**config.mk**
```make
export PLATFORM = ihp-sg13g2
export DESIGN_NAME = pulse_stretch_flat
export DESIGN_NICKNAME = d
export VERILOG_FILES = /design/src/rtl/pulse_stretch_pkg.sv /design/src/rtl/pulse_stretch_if.sv /design/src/rtl/pulse_stretch_load_down_counter.sv /design/src/rtl/pulse_stretch.sv /design/src/flat_wrapper.sv
export SDC_FILE = /design/constraint.sdc
export NUM_CORES = 1
export LEC_CHECK = 0
export ABC_AREA = 1
export BUFFER_PORTS_ARGS = -buffer_cell sg13g2_buf_4
export CAP_MARGIN = 30
export CORE_AREA = 20 20 83 86
export CTS_CLUSTER_SIZE = 4
export DETAILED_ROUTE_END_ITERATION = 6
export DIE_AREA = 0 0 103 106
export PLACE_DENSITY = 0.73
export SLEW_MARGIN = 25
export SYNTH_ARGS = -nofsm -noshare
export SYNTH_HDL_FRONTEND = slang
export SYNTH_SLANG_ARGS = --single-unit
```
**constraint.sdc**
```tcl
create_clock -name clk -period 3.3 [get_ports clk]
set_clock_uncertainty 0.05 [all_clocks]
set_input_delay 0.165 -clock clk [delete_from_list [all_inputs] [get_ports clk]]
set_output_delay 0.165 -clock clk [all_outputs]
set_load 0.02 [all_outputs]
```
**src/rtl/pulse_stretch_pkg.sv**
```systemverilog
// Shared types and constants for the pulse stretcher: FSM state encoding,
// counter width and default phase lengths.
package pulse_stretch_pkg;

  localparam int CNT_W               = 8;
  localparam int DEFAULT_HIGH_CYCLES = 4;
  localparam int DEFAULT_LOW_CYCLES  = 2;

  typedef enum logic [1:0] {
    ST_IDLE = 2'd0,
    ST_HIGH = 2'd1,
    ST_GAP  = 2'd2
  } state_e;

endpackage

```
**src/rtl/pulse_stretch_if.sv**
```systemverilog
// Tick request and stretched-pulse status bundle; the stretcher is the slave.
interface pulse_stretch_if;
  import pulse_stretch_pkg::*;

  logic             tick;
  logic             level;
  logic             busy;
  logic             drop_tick;
  logic [CNT_W-1:0] pulse_cnt;

  modport master (output tick, input level, busy, drop_tick, pulse_cnt);
  modport slave  (input tick, output level, busy, drop_tick, pulse_cnt);

endinterface

```
**src/rtl/pulse_stretch_load_down_counter.sv**
```systemverilog
// Loadable down counter that saturates at zero; times both the HIGH and GAP
// phases of the pulse stretcher.
module load_down_counter
  import pulse_stretch_pkg::*;
(
  input  logic             clk,
  input  logic             rst,
  input  logic             load,
  input  logic [CNT_W-1:0] load_val,
  input  logic             en,
  output logic             zero
);

  logic [CNT_W-1:0] cnt_q;
  logic [CNT_W-1:0] cnt_d;

  assign zero = (cnt_q == '0);

  always_comb begin
    cnt_d = cnt_q;
    if (load) begin
      cnt_d = load_val;
    end else if (en && !zero) begin
      cnt_d = cnt_q - CNT_W'(1);
    end
  end

  always_ff @(posedge clk) begin
    if (rst) begin
      cnt_q <= '0;
    end else begin
      cnt_q <= cnt_d;
    end
  end

endmodule

```
**src/rtl/pulse_stretch.sv**
```systemverilog
// Stretches single-cycle ticks into HIGH_CYCLES-long pulses followed by a
// LOW_CYCLES gap. Define PULSE_STRETCH_RETRIGGER_EN to let a tick during the
// high phase restart it; otherwise such ticks are dropped.
module pulse_stretch
  import pulse_stretch_pkg::*;
#(
  parameter int unsigned HIGH_CYCLES = DEFAULT_HIGH_CYCLES,
  parameter int unsigned LOW_CYCLES  = DEFAULT_LOW_CYCLES
) (
  input  logic           clk,
  input  logic           rst,
  pulse_stretch_if.slave bus
);

  if (HIGH_CYCLES < 1 || HIGH_CYCLES > 255) begin : g_bad_high
    $error("pulse_stretch: HIGH_CYCLES must be in 1..255");
  end
  if (LOW_CYCLES > 255) begin : g_bad_low
    $error("pulse_stretch: LOW_CYCLES must be in 0..255");
  end

  localparam logic [CNT_W-1:0] HIGH_LOAD = CNT_W'(HIGH_CYCLES - 1);
  localparam logic [CNT_W-1:0] LOW_LOAD  = CNT_W'((LOW_CYCLES == 0) ? 0 : LOW_CYCLES - 1);

  state_e           state_q, state_d;
  logic             level_q, level_d;
  logic             busy_q, busy_d;
  logic             drop_tick_q, drop_tick_d;
  logic [CNT_W-1:0] pulse_cnt_q, pulse_cnt_d;

  logic             cnt_load;
  logic [CNT_W-1:0] cnt_load_val;
  logic             cnt_en;
  logic             cnt_zero;

  load_down_counter u_counter (
    .clk      (clk),
    .rst      (rst),
    .load     (cnt_load),
    .load_val (cnt_load_val),
    .en       (cnt_en),
    .zero     (cnt_zero)
  );

  always_comb begin
    state_d      = state_q;
    drop_tick_d  = 1'b0;
    pulse_cnt_d  = pulse_cnt_q;
    cnt_load     = 1'b0;
    cnt_load_val = HIGH_LOAD;
    cnt_en       = 1'b0;

    unique case (state_q)
      ST_IDLE: begin
        if (bus.tick) begin
          state_d     = ST_HIGH;
          cnt_load    = 1'b1;
          pulse_cnt_d = pulse_cnt_q + CNT_W'(1);
        end
      end

      ST_HIGH: begin
`ifdef PULSE_STRETCH_RETRIGGER_EN
        if (bus.tick) begin
          cnt_load    = 1'b1;
          pulse_cnt_d = pulse_cnt_q + CNT_W'(1);
        end else if (cnt_zero) begin
`else
        drop_tick_d = bus.tick;
        if (cnt_zero) begin
`endif
          // With no gap configured the pulse ends straight back in IDLE.
          if (LOW_CYCLES == 0) begin
            state_d = ST_IDLE;
          end else begin
            state_d      = ST_GAP;
            cnt_load     = 1'b1;
            cnt_load_val = LOW_LOAD;
          end
        end else begin
          cnt_en = 1'b1;
        end
      end

      ST_GAP: begin
        drop_tick_d = bus.tick;
        if (cnt_zero) begin
          state_d = ST_IDLE;
        end else begin
          cnt_en = 1'b1;
        end
      end

      default: state_d = ST_IDLE;
    endcase

    level_d = (state_d == ST_HIGH);
    busy_d  = (state_d != ST_IDLE);
  end

  always_ff @(posedge clk) begin
    if (rst) begin
      state_q     <= ST_IDLE;
      level_q     <= 1'b0;
      busy_q      <= 1'b0;
      drop_tick_q <= 1'b0;
      pulse_cnt_q <= '0;
    end else begin
      state_q     <= state_d;
      level_q     <= level_d;
      busy_q      <= busy_d;
      drop_tick_q <= drop_tick_d;
      pulse_cnt_q <= pulse_cnt_d;
    end
  end

  assign bus.level     = level_q;
  assign bus.busy      = busy_q;
  assign bus.drop_tick = drop_tick_q;
  assign bus.pulse_cnt = pulse_cnt_q;

endmodule

```
**src/flat_wrapper.sv**
```systemverilog
// flat-port wrapper written by rule: the top's interface ports become plain ports
module pulse_stretch_flat import pulse_stretch_pkg::*;
#(
  parameter int unsigned HIGH_CYCLES = DEFAULT_HIGH_CYCLES,
  parameter int unsigned LOW_CYCLES  = DEFAULT_LOW_CYCLES
)
  (clk, rst, bus_tick, bus_level, bus_busy, bus_drop_tick, bus_pulse_cnt);
  pulse_stretch_if bus_i ();
  input  logic clk;
  input  logic rst;
  input wire logic [$bits(bus_i.tick)-1:0] bus_tick;
  output wire logic [$bits(bus_i.level)-1:0] bus_level;
  output wire logic [$bits(bus_i.busy)-1:0] bus_busy;
  output wire logic [$bits(bus_i.drop_tick)-1:0] bus_drop_tick;
  output wire logic [$bits(bus_i.pulse_cnt)-1:0] bus_pulse_cnt;
  assign bus_i.tick = bus_tick;
  assign bus_level = bus_i.level;
  assign bus_busy = bus_i.busy;
  assign bus_drop_tick = bus_i.drop_tick;
  assign bus_pulse_cnt = bus_i.pulse_cnt;
  pulse_stretch #(.HIGH_CYCLES(HIGH_CYCLES), .LOW_CYCLES(LOW_CYCLES)) u_core (.clk(clk), .rst(rst), .bus(bus_i));
endmodule
```
# Word-level counts from Yosys, hierarchy flattened

Index checks and enable logic that the tools add are counted.

Add/subtract/negate cells: 2
Shift operators: 0
Equal/unequal tests: 3
Bitwise gates (word level): 1
Divide/modulo/power cells: 0
Muxes and demuxes: 13
Reductions and logical operators: 9
Magnitude comparators: 0
Multiply operators: 0

Operators by type and width:

| operator                                                            | count |
|---|---|
| 8-bit 2-to-1 mux                                                    | 3 |
| 8-bit by 1-bit adder with 8-bit output (second input constant)      | 1 |
| 8-bit logical NOT                                                   | 1 |
| 2-bit 2-to-1 mux                                                    | 4 |
| 8-bit by 1-bit subtractor with 8-bit output (second input constant) | 1 |
| 2-bit case mux with 3 select lines                                  | 1 |
| 2-bit by 1-bit == test with 1-bit output (second input constant)    | 2 |
| 1-bit 2-to-1 mux                                                    | 4 |
| 2-bit nonzero test                                                  | 2 |
| 2-bit OR reduction                                                  | 2 |
| 2-bit == test (second input constant)                               | 1 |
| 2-bit logical NOT                                                   | 1 |
| 1-bit case mux with 2 select lines                                  | 1 |
| 2-bit AND reduction                                                 | 1 |
| 1-bit logical AND                                                   | 1 |
| 1-bit logical NOT                                                   | 1 |
| 1-bit inverter                                                      | 1 |

Memory bits (read-only): 0
Latch bits: 0
Input bits: 3
Logic and storage cells: 34
Memories: 0
Bits in writable memories: 0
Output and inout port bits: 11
Register bits: 21

# Logic depth before layout (Yosys ltp)

Gate-level depths: netlist of the first run.

Depth in word-level cells: 6
Gate-level depth with buffers: 12
Gate-level depth less buffers: 11

# By module

From an unflattened synthesis of the first run, not the netlist that was laid out.

Cells, all modules: 145
Area total of the unflattened synthesis: 2030.3 um^2

Modules (own cells, without submodules):

| module            | seq. area each (um^2) | times used | cells an instance | area an instance (um^2) |
|---|---|---|---|---|
| pulse_stretch     | 587.9                 | 1          | 69                | 1085.0 |
| load_down_counter | 391.9                 | 1          | 76                | 945.3 |

# Worst setup path after synthesis of the first run

OpenSTA, ideal clock, no wires.

Kind: register -> register
Start: reg u_core.u_counter.cnt_q[0]
End: reg u_core.u_counter.cnt_q[1]
Clock period less this slack: 1.314 ns
Path slack: 1.986 ns
Arrival time: 1.145 ns
Setup time: 0.119 ns
Path buffers: 0
Cell stages (with the launch flop): 9
Path through: dfrbpq_1 > nor2_2 > nand4_1 > nor2_2 > nand3_1 > a21oi_2 > nand2_2 > nand2_1 > nor2b_2

Word-level cells in the longest chain between the ends: 5
Elaborated cells on any way between the ends: 13
Classes of those cells: add/sub (1); mux (8); reduce/logical (4)

Ends and longest elaborated chain:

| what                                                                                | RTL line                              | source |
|---|---|---|
| start: declaration                                                                  | pulse_stretch_load_down_counter.sv:14 | `logic [CNT_W-1:0] cnt_q;` |
| start signal: assignment                                                            | pulse_stretch_load_down_counter.sv:32 | `cnt_q <= cnt_d;` |
| branches (longest 5 deep; another with 8-bit by 1-bit subtractor with 8-bit output) | -                                     |  |

Several ways; the timed one is not identified. The select of a mux whose other input is x is not followed.
A chain may end at the register's enable or synchronous reset.

# Worst setup path after layout of the first run

Start: reg u_core.u_counter.cnt_q[0]
End: reg u_core.u_counter.cnt_q[5]

Same word-level chain as after synthesis.

==> flow_summary_export.csv, run 1 <==
group,metric,value,unit
run_status,status,"finished clean",
sta,hold-worst-slack,73.0,ps
critical_path,cpMostUsedCell,"sg13g2_nor2_2",
worst_hold_path,min_path_type,"in -> reg",
yosys,synthTopCellsByArea,"sg13g2_dfrbpq_1, sg13g2_nand2_1, sg13g2_nand3_1",
sta,rsz_0062_raised_after_global_routing,"false",
critical_path,critPathArrivalTime,1710,ps
sta,max_fanout_violation_count,0,
critical_path,crit_path_start,"u_core.u_counter.cnt_q[0]",
clocking,ctsHtreeMaxLevel,2,
routing,detail_route.iter0.violations,33,
critical_path,worstPathRequired,3330,ps
routing,wirelength_metal2,1650,microns
global_routing,globalRouteOverflowTotal,0,
final_layout,layout-drive-gt1-share,19.9,%
routing,viasPerCell,5.09,
critical_path,cp_max_fo,7,
yosys,synth.cells.most_frequent,"sg13g2_dfrbpq_1, sg13g2_nand2_1, sg13g2_inv_1, sg13g2_nor2_1, sg13g2_nand3_1",
global_routing,via_count_of_the_first_global_routing_pass,922,
clocking,cts-resized-gates,0,
power,power.leakage,97.6,nW
sta,worst_margin_slew,316,ps
die,chipHeight,106,microns
sta,setup_tns,0,ps
worst_hold_path,hp-start,"bus_tick",
power,total_power_per_unit_cell_area,342,nW/um^2
yosys,synthesis.instances,138,
yosys,synthesis.area_per_instance,14.3,sq um
global_routing,global_route.usage.total,4.52,%
yosys,synth.cell_area,1980,sq um
sta,finalSetupViolCount,0,
placement,globalplace.congestion,0.474,
die,core_area,3770,sq um
routing,antenna_left,0,
yosys,proportion_of_netlist_area_held_by_the_largest_area_contributor,49.5,%
clocking,number_of_cts_inserted_buffers,5,
routing,drt_wl_total,2990,microns
yosys,yosys_warnings,1,
yosys,synth-seq-cells,20,
clocking,cts.path.max_buffers,2,
routing,drt_pre_antenna_iters,4,
placement,port_buffers,13,
critical_path,critPathKind,"reg -> reg",
global_routing,grt_first_pass_wirelength,5330,microns
sta,finalCritPeriodShare,51.1,%
routing,remaining_drc_errors,0,
die,floorplan.rows,16,
critical_path,worstPathBufferInverterCount,1,
routing,amount_of_wire_on_metal3_after_detailed_routing,1230,microns
global_routing,grt_start_max_net_pins,9,
final_layout,n_antenna_cell,0,
routing,dr_wl_metal4,111,microns
clocking,cts_root_buffer,"sg13g2_buf_2",
yosys,synth-seq-area-share,49.5,%
critical_path,worstSetupStartpointType,"flop",
yosys,netlist-cell-type-count,20,
clocking,clock_sinks,20,
sta,layout_setup_ws,1610,ps
critical_path,cp-end-kind,"flop",
global_routing,antenna_found_initial,0,
die,die_area,10900,sq um
power,peakVddDrop,3.15,mV
die,die_width,103,microns
critical_path,critPathSlowestCell,"sg13g2_nand4_1",
placement,hpwl,2390,microns
final_layout,layout.nets,181,
sta,timing.fmax,0.593,GHz
placement,post-place-ws,1680,ps
critical_path,critical_path.reg2reg.startpoint,"u_core.u_counter.cnt_q[0]",
clocking,post_cts.repair.setup_buffers,0,
critical_path,worstPathCellList,"nor2_2 > nand4_1 > nor2_2 > nand3_1 > a21oi_2 > buf_1 > nand2_2 > nand2_1 > nor2b_2",
clocking,clock_latency,200,ps
clocking,cts_tree,"built",
die,design.portCount,14,
critical_path,critical-path-top-delay-family,"simple AND/OR/NAND/NOR gates",
yosys,dominant_register_cell_in_the_synthesized_netlist,"sg13g2_dfrbpq_1",
routing,wire_per_inst,17.0,microns
sta,final_period_minus_worst_setup_slack,1690,ps
critical_path,critPathMaxStageDelay,290,ps
routing,num_vias,895,
sta,hold_violations,0,
sta,timing.final.max_slew_violations,0,
clocking,hold_buf_cts,0,
yosys,synth_largest_area_cell,"sg13g2_dfrbpq_1",
die,tapcell.inserted,0,
final_layout,area_growth_syn_to_layout,19.1,%
sta,slew-limit-headroom,87.4,%
flow_run,maxCapViolCount,0,
clocking,cts.reportedPaths.clkPinSlew,60,ps
die,start_util,52.4,%
-- placed cells by master, fill, tap and decap left out, drive strengths merged, types with 5 or more instances in the layout --
cell type / count
nor3: 13
nand2: 23
tiehi: 20
nor2: 23
buf: 21
dfrbpq: 20
nor2b: 10
a21oi: 5
nand3: 16
inv: 20
-- final timing paths --
path | slack, ps | depth (start not counted) | end
worst max register to register | 1610 | 9 | u_core.u_counter.cnt_q[5]
worst max-delay path | 1610 | 9 | u_core.u_counter.cnt_q[5]
worst min register to register | 280 | 2 | u_core.bus.pulse_cnt[3]
worst min-delay path | 70 | 3 | u_core.bus.drop_tick
-- layout make-up --
| type | instances | area (sq um) |
|---|---|---|
| fill | 217 | 1420 |
| inverter | 20 | 111 |
| clock buffer | 5 | 45.4 |
| tie | 20 | 145 |
| multi-input combinational | 95 | 864 |
| sequential | 20 | 980 |
| timing repair buffer | 16 | 210 |
-- kinds of logic after synthesis --
family / count (synthesis) / synth area share, %
compound gates: 6 / 3.03
xor+xnor: 3 / 2.20
buf+inv: 22 / 6.42
flops: 20 / 49.5
other cells: 1 / 0.367
simple gates: 86 / 38.4
-- sequential cells by signal, indices dropped and copies added, names as in the netlist --
name	cells
u_core.bus.level	1
u_core.u_counter.cnt_q	8
u_core.bus.pulse_cnt	8
u_core.bus.drop_tick	1
u_core.bus.busy	1
u_core.state_q	1
-- metrics by stage --
| stage | power [W] | cell area [sq um] | instances | utilization, % |
|---|---|---|---|---|
| finish | 0.000805 | 2360 | 176 | 62.4 |
| global route | 0.000860 | 2360 | 176 | 62.4 |
| CTS | 0.000810 | 2360 | 176 | 62.4 |
| detailed placement | 0.000726 | 2310 | 171 | 61.2 |
| global placement | 0.000721 | 2310 | 171 | 61.2 |
| floorplan | 0.000663 | 2120 | 157 | - |
-- where the power goes --
group | switching (W) | total (W) | internal [W]
Combinational | 0.000164 | 0.000294 | 0.000131
Clock | 0.0000504 | 0.0000806 | 0.0000301
Sequential | 0.0000284 | 0.000430 | 0.000402
Total | 0.000242 | 0.000805 | 0.000563
-- metal layers --
layer   global-route usage, %  vias to the layer above  share of wire, %
Metal1                      -                      508                 -
Metal2                   12.1                      361                55
Metal3                   6.75                       26                41
Metal4                      0                        0               3.7
Metal5                      0                        -                 0
-- worst reg2reg max path: cells and delay by family, from the launching register on --
family / cells / stage delay, ps
simple gates: 7 / 990
compound gates: 1 / 130
flops: 1 / 230
buf+inv: 1 / 170
(Power assumes the default switching activity.)
==> inputs of run 2 (changes only) <==
clock period = 1.76 ns   (was 3.3 ns; I/O delays follow)
==> run 2 against run 1 <==
  * Die area stayed put
  * Utilization grew 1.1 points
  * Critical path type unchanged
  * Non-clock buffer count grew 3
  * Worst setup slack worse by 1400 ps
  * Combinational power up 88%
==> flow_summary_export.csv, run 2 (synthesis results as in run 1) <==
group,metric,value,unit
run_status,status,"finished clean",
routing,wirelength_metal2,1810,microns
routing,viasPerCell,5.11,
clocking,cts_root_buffer,"sg13g2_buf_2",
die,design.portCount,14,
final_layout,multi_input_logic_area,864,sq um
critical_path,cp-end-kind,"flop",
die,chipHeight,106,microns
sta,rsz_0062_raised_after_global_routing,"false",
clocking,clock_sinks,20,
die,die_area,10900,sq um
critical_path,critPathSlowestCell,"sg13g2_nand4_1",
final_layout,n_antenna_cell,0,
global_routing,metal4_usage,0.0460,%
sta,slew-limit-headroom,88.5,%
critical_path,critPathKind,"reg -> reg",
routing,antenna_left,0,
critical_path,worst-r2r-setup-slack,250,ps
routing,num_vias,915,
placement,port_buffers,13,
sta,setup_tns,0,ps
flow_run,maxCapViolCount,0,
global_routing,groute.layer.metal2.usage,12.3,%
final_layout,fillerInstances,195,
die,tapcell.inserted,0,
placement,globalplace.congestion,0.475,
placement,hpwl,2450,microns
power,total_power_per_unit_cell_area,631,nW/um^2
worst_hold_path,min_path_type,"reg -> reg",
power,power.leakage,100,nW
sta,worst_margin_slew,289,ps
clocking,clock_latency,200,ps
critical_path,worstPathBufferInverterCount,1,
critical_path,critPathMaxStageDelay,270,ps
clocking,post_cts.repair.setup_buffers,0,
global_routing,grt_use_metal3,6.48,%
placement,dp_cells,172,
power,peakVddDrop,4.68,mV
clocking,cts-resized-gates,0,
global_routing,grt_first_pass_wirelength,5250,microns
global_routing,via_count_of_the_first_global_routing_pass,894,
sta,timing.final.max_slew_violations,0,
routing,remaining_drc_errors,0,
critical_path,critical-path-top-delay-family,"simple AND/OR/NAND/NOR gates",
global_routing,grt-busiest-layer,"Metal2",
clocking,hold_buf_cts,2,
sta,max_fanout_violation_count,0,
die,core_area,3770,sq um
sta,hold_violations,0,
clocking,ctsHtreeMaxLevel,2,
routing,amount_of_wire_on_metal3_after_detailed_routing,1280,microns
die,start_util,52.4,%
die,floorplan.rows,16,
global_routing,antenna_found_initial,0,
clocking,number_of_cts_inserted_buffers,5,
critical_path,cp_max_fo,5,
final_layout,area_growth_syn_to_layout,21.1,%
final_layout,layout_common_cells,"sg13g2_nand2_1, sg13g2_dfrbpq_1, sg13g2_tiehi, sg13g2_inv_1, sg13g2_nor2_1",
final_layout,finished_layout_cells,179,
final_layout,seq_area,980,sq um
global_routing,globalRouteOverflowTotal,0,
routing,drt_wl_total,3150,microns
routing,wire_per_inst,17.6,microns
sta,final_period_minus_worst_setup_slack,1510,ps
global_routing,global_route.usage.total,4.49,%
die,die_width,103,microns
clocking,cts.path.max_buffers,2,
clocking,cts_tree,"built",
final_layout,layout-drive-gt1-share,19.6,%
sta,finalSetupViolCount,0,
sta,finalCritPeriodShare,85.8,%
clocking,cts.reportedPaths.clkPinSlew,70,ps
critical_path,critPathArrivalTime,1550,ps
routing,dr_wl_metal4,59,microns
global_routing,grt_start_max_net_pins,9,
sta,timing.fmax,0.662,GHz
critical_path,worstSetupStartpointType,"flop",
critical_path,worstPathCellList,"nor2_2 > nand4_1 > nor2_2 > nand3_1 > a21oi_2 > buf_1 > nand3_1 > nand2_1 > nor2b_2",
routing,detail_route.iter0.violations,66,
critical_path,worstPathRequired,1800,ps
final_layout,layout.nets,184,
routing,drt_pre_antenna_iters,4,
-- run 2: through the flow --
step / utilization (%) / hold slack (ps) / setup slack (ps) / cell area (sq um) / total power [W]
after floorplan: - / 96.7 / 446 / 2120 / 0.00124
after global placement: 61.4 / 201 / 358 / 2320 / 0.00135
after detailed placement: 61.4 / 203 / 299 / 2320 / 0.00136
after CTS: 63.5 / 278 / 266 / 2400 / 0.00152
after global routing: 63.5 / 313 / 143 / 2400 / 0.00160
final: 63.5 / 275 / 249 / 2400 / 0.00151
-- run 2: worst register-to-register path: stages (launching register included) --
cell and delay, ps:
sg13g2_dfrbpq_1 230, sg13g2_nor2_2 90, sg13g2_nand4_1 270, sg13g2_nor2_2 140, sg13g2_nand3_1 130, sg13g2_a21oi_2 140, sg13g2_buf_1 150, sg13g2_nand3_1 100
sg13g2_nand2_1 60, sg13g2_nor2b_2 40
-- run 2: final cells by class --
cell class	count	area share (%)
flip-flops and latches	20	40.9
multi-input cells	95	36.1
repair buffers	19	10.5
tie cells	20	6.06
inverters	20	4.62
clock buffers	5	1.89
-- run 2: power breakdown --
part | internal (W) | switching, W | total (W)
Combinational | 0.000249 | 0.000303 | 0.000552
Sequential | 0.000754 | 0.0000541 | 0.000808
Clock | 0.0000566 | 0.0000947 | 0.000151
Total | 0.00106 | 0.000452 | 0.00151
-- run 2: layer usage --
metal / vias up / share of wire (%)
Metal2: 385 / 58
Metal3: 17 / 41
Metal4: 0 / 1.9
Metal1: 513 / -
Metal5: - / 0
-- run 2: worst paths after layout --
kind,endpoint,start,depth (start not counted)
worst min register to register,u_core.bus.pulse_cnt[7],u_core.bus.pulse_cnt[7],2
worst min-delay path,u_core.bus.pulse_cnt[7],u_core.bus.pulse_cnt[7],2
worst max-delay path,u_core.u_counter.cnt_q[1],u_core.u_counter.cnt_q[0],9
worst max register to register,u_core.u_counter.cnt_q[1],u_core.u_counter.cnt_q[0],9
==> inputs of run 3 (changes only) <==
PLACE_DENSITY = default   (was 0.73)
PLACE_DENSITY_LB_ADDON = 0.12   (was default)
==> run 3 against run 2 <==
  * Non-clock buffer count unchanged
  * Design area unchanged
  * Count of clock-buffer cells in the layout unchanged
  * Worst hold slack better by 1.1 ps
  * Critical path depth unchanged
  * Register-to-register slack better by 20 ps
  * Largest power group unchanged
  * Maximum frequency up 1.0%
  * Power down 0.61%
  * Clock power down 3%
==> flow_summary_export.csv, run 3 (synthesis results as in run 1) <==
group,metric,value,unit
routing,drt_wl_total,3100,microns
clocking,ctsHtreeMaxLevel,2,
die,chipHeight,106,microns
die,core_area,3770,sq um
worst_hold_path,min_path_type,"reg -> reg",
placement,globalplace.congestion,0.484,
critical_path,cp_max_fo,6,
routing,drt_pre_antenna_iters,4,
sta,worst_margin_slew,274,ps
power,total_power_per_unit_cell_area,627,nW/um^2
sta,max_fanout_violation_count,0,
routing,num_vias,905,
routing,wire_per_inst,17.3,microns
run_status,status,"finished clean",
critical_path,worstPathRequired,1790,ps
power,power.leakage,96.5,nW
clocking,cts.path.max_buffers,2,
die,design.portCount,14,
die,floorplan.rows,16,
routing,antenna_left,0,
critical_path,critPathArrivalTime,1520,ps
sta,timing.fmax,0.669,GHz
final_layout,layout_common_cells,"sg13g2_nand2_1, sg13g2_dfrbpq_1, sg13g2_tiehi, sg13g2_inv_1, sg13g2_nor2_1",
final_layout,layout-drive-gt1-share,19.6,%
global_routing,global_route.usage.total,4.35,%
global_routing,globalRouteOverflowTotal,0,
clocking,cts_root_buffer,"sg13g2_buf_2",
global_routing,grt_first_pass_wirelength,5110,microns
final_layout,area_growth_syn_to_layout,21.1,%
sta,timing.final.max_slew_violations,0,
clocking,cts-resized-gates,0,
sta,setup_tns,0,ps
power,peakVddDrop,6.04,mV
final_layout,design_area,2400,sq um
final_layout,n_antenna_cell,0,
power,totalPowerFinal,0.00150,W
clocking,clock_sinks,20,
sta,hold_violations,0,
critical_path,worstSetupStartpointType,"flop",
sta,finalSetupViolCount,0,
sta,final_period_minus_worst_setup_slack,1500,ps
placement,port_buffers,13,
global_routing,grt_start_max_net_pins,9,
global_routing,antenna_found_initial,0,
critical_path,cp-end-kind,"flop",
sta,finalCritPeriodShare,85.0,%
clocking,hold_buf_cts,2,
die,start_util,52.4,%
critical_path,critPathKind,"reg -> reg",
die,die_width,103,microns
sta,slew-limit-headroom,89.1,%
routing,viasPerCell,5.06,
routing,remaining_drc_errors,0,
routing,detail_route.iter0.violations,55,
die,die_area,10900,sq um
final_layout,layout.nets,184,
die,tapcell.inserted,0,
clocking,cts_tree,"built",
clocking,post_cts.repair.setup_buffers,0,
global_routing,via_count_of_the_first_global_routing_pass,893,
placement,placed_area,2320,sq um
clocking,clock_latency,190,ps
clocking,cts.reportedPaths.clkPinSlew,60,ps
clocking,number_of_cts_inserted_buffers,5,
sta,rsz_0062_raised_after_global_routing,"false",
placement,hpwl,2470,microns
flow_run,maxCapViolCount,0,
==> run 3: cell counts in the layout (fill, tap and decap cells not counted) <==
No cell type changed its count.
==> run 3: layout make-up <==
type                            instances  area, sq um
Fill cell                             211         1380
Sequential cell                        20          980
Multi-Input combinational cell         95          864
Timing Repair Buffer                   19          250
Tie cell                               20          145
Inverter                               20          111
Clock buffer                            5         45.4
==> run 3: metrics by stage <==
step	setup WS, ps	util (%)	hold slack [ps]	std cells
detailed placement	310	61.4	199	172
CTS	289	63.5	276	179
global placement	354	61.4	196	172
finish	264	63.5	276	179
floorplan	446	-	96.7	157
global route	131	63.5	300	179
==> run 3: power breakdown <==
group	switching [W]	total [W]	internal (W)
clock	0.0000899	0.000146	0.0000565
combinational	0.000301	0.000550	0.000249
sequential	0.0000518	0.000806	0.000754
==> run 3: worst paths after layout <==
path	from	end	slack [ps]	cells past startpoint
hold reg to reg	u_core.bus.pulse_cnt[3]	u_core.bus.pulse_cnt[3]	280	2
hold / removal	u_core.bus.pulse_cnt[3]	u_core.bus.pulse_cnt[3]	280	2
setup reg to reg	u_core.u_counter.cnt_q[0]	u_core.u_counter.cnt_q[6]	260	9
setup / recovery	u_core.u_counter.cnt_q[0]	u_core.u_counter.cnt_q[6]	260	9
==> run 3: critical path: stages (launching register included) <==
cell	delay (ps)
sg13g2_dfrbpq_1	230
sg13g2_nor2_2	90
sg13g2_nand4_1	250
sg13g2_nor2_2	130
sg13g2_nand3_1	140
sg13g2_a21oi_2	130
sg13g2_buf_1	160
sg13g2_nand3_1	100
sg13g2_nand2_1	60
sg13g2_nor2b_2	30
==> run 3: routing by layer <==
layer   wire length [microns]  track usage, %  vias up  share of wire (%)
Metal1                      -               -      512                  -
Metal2                   1680            11.3      379                 54
Metal3                   1370            6.78       14                 44
Metal4                     46               0        0                1.5
Metal5                      0               0        -                  0
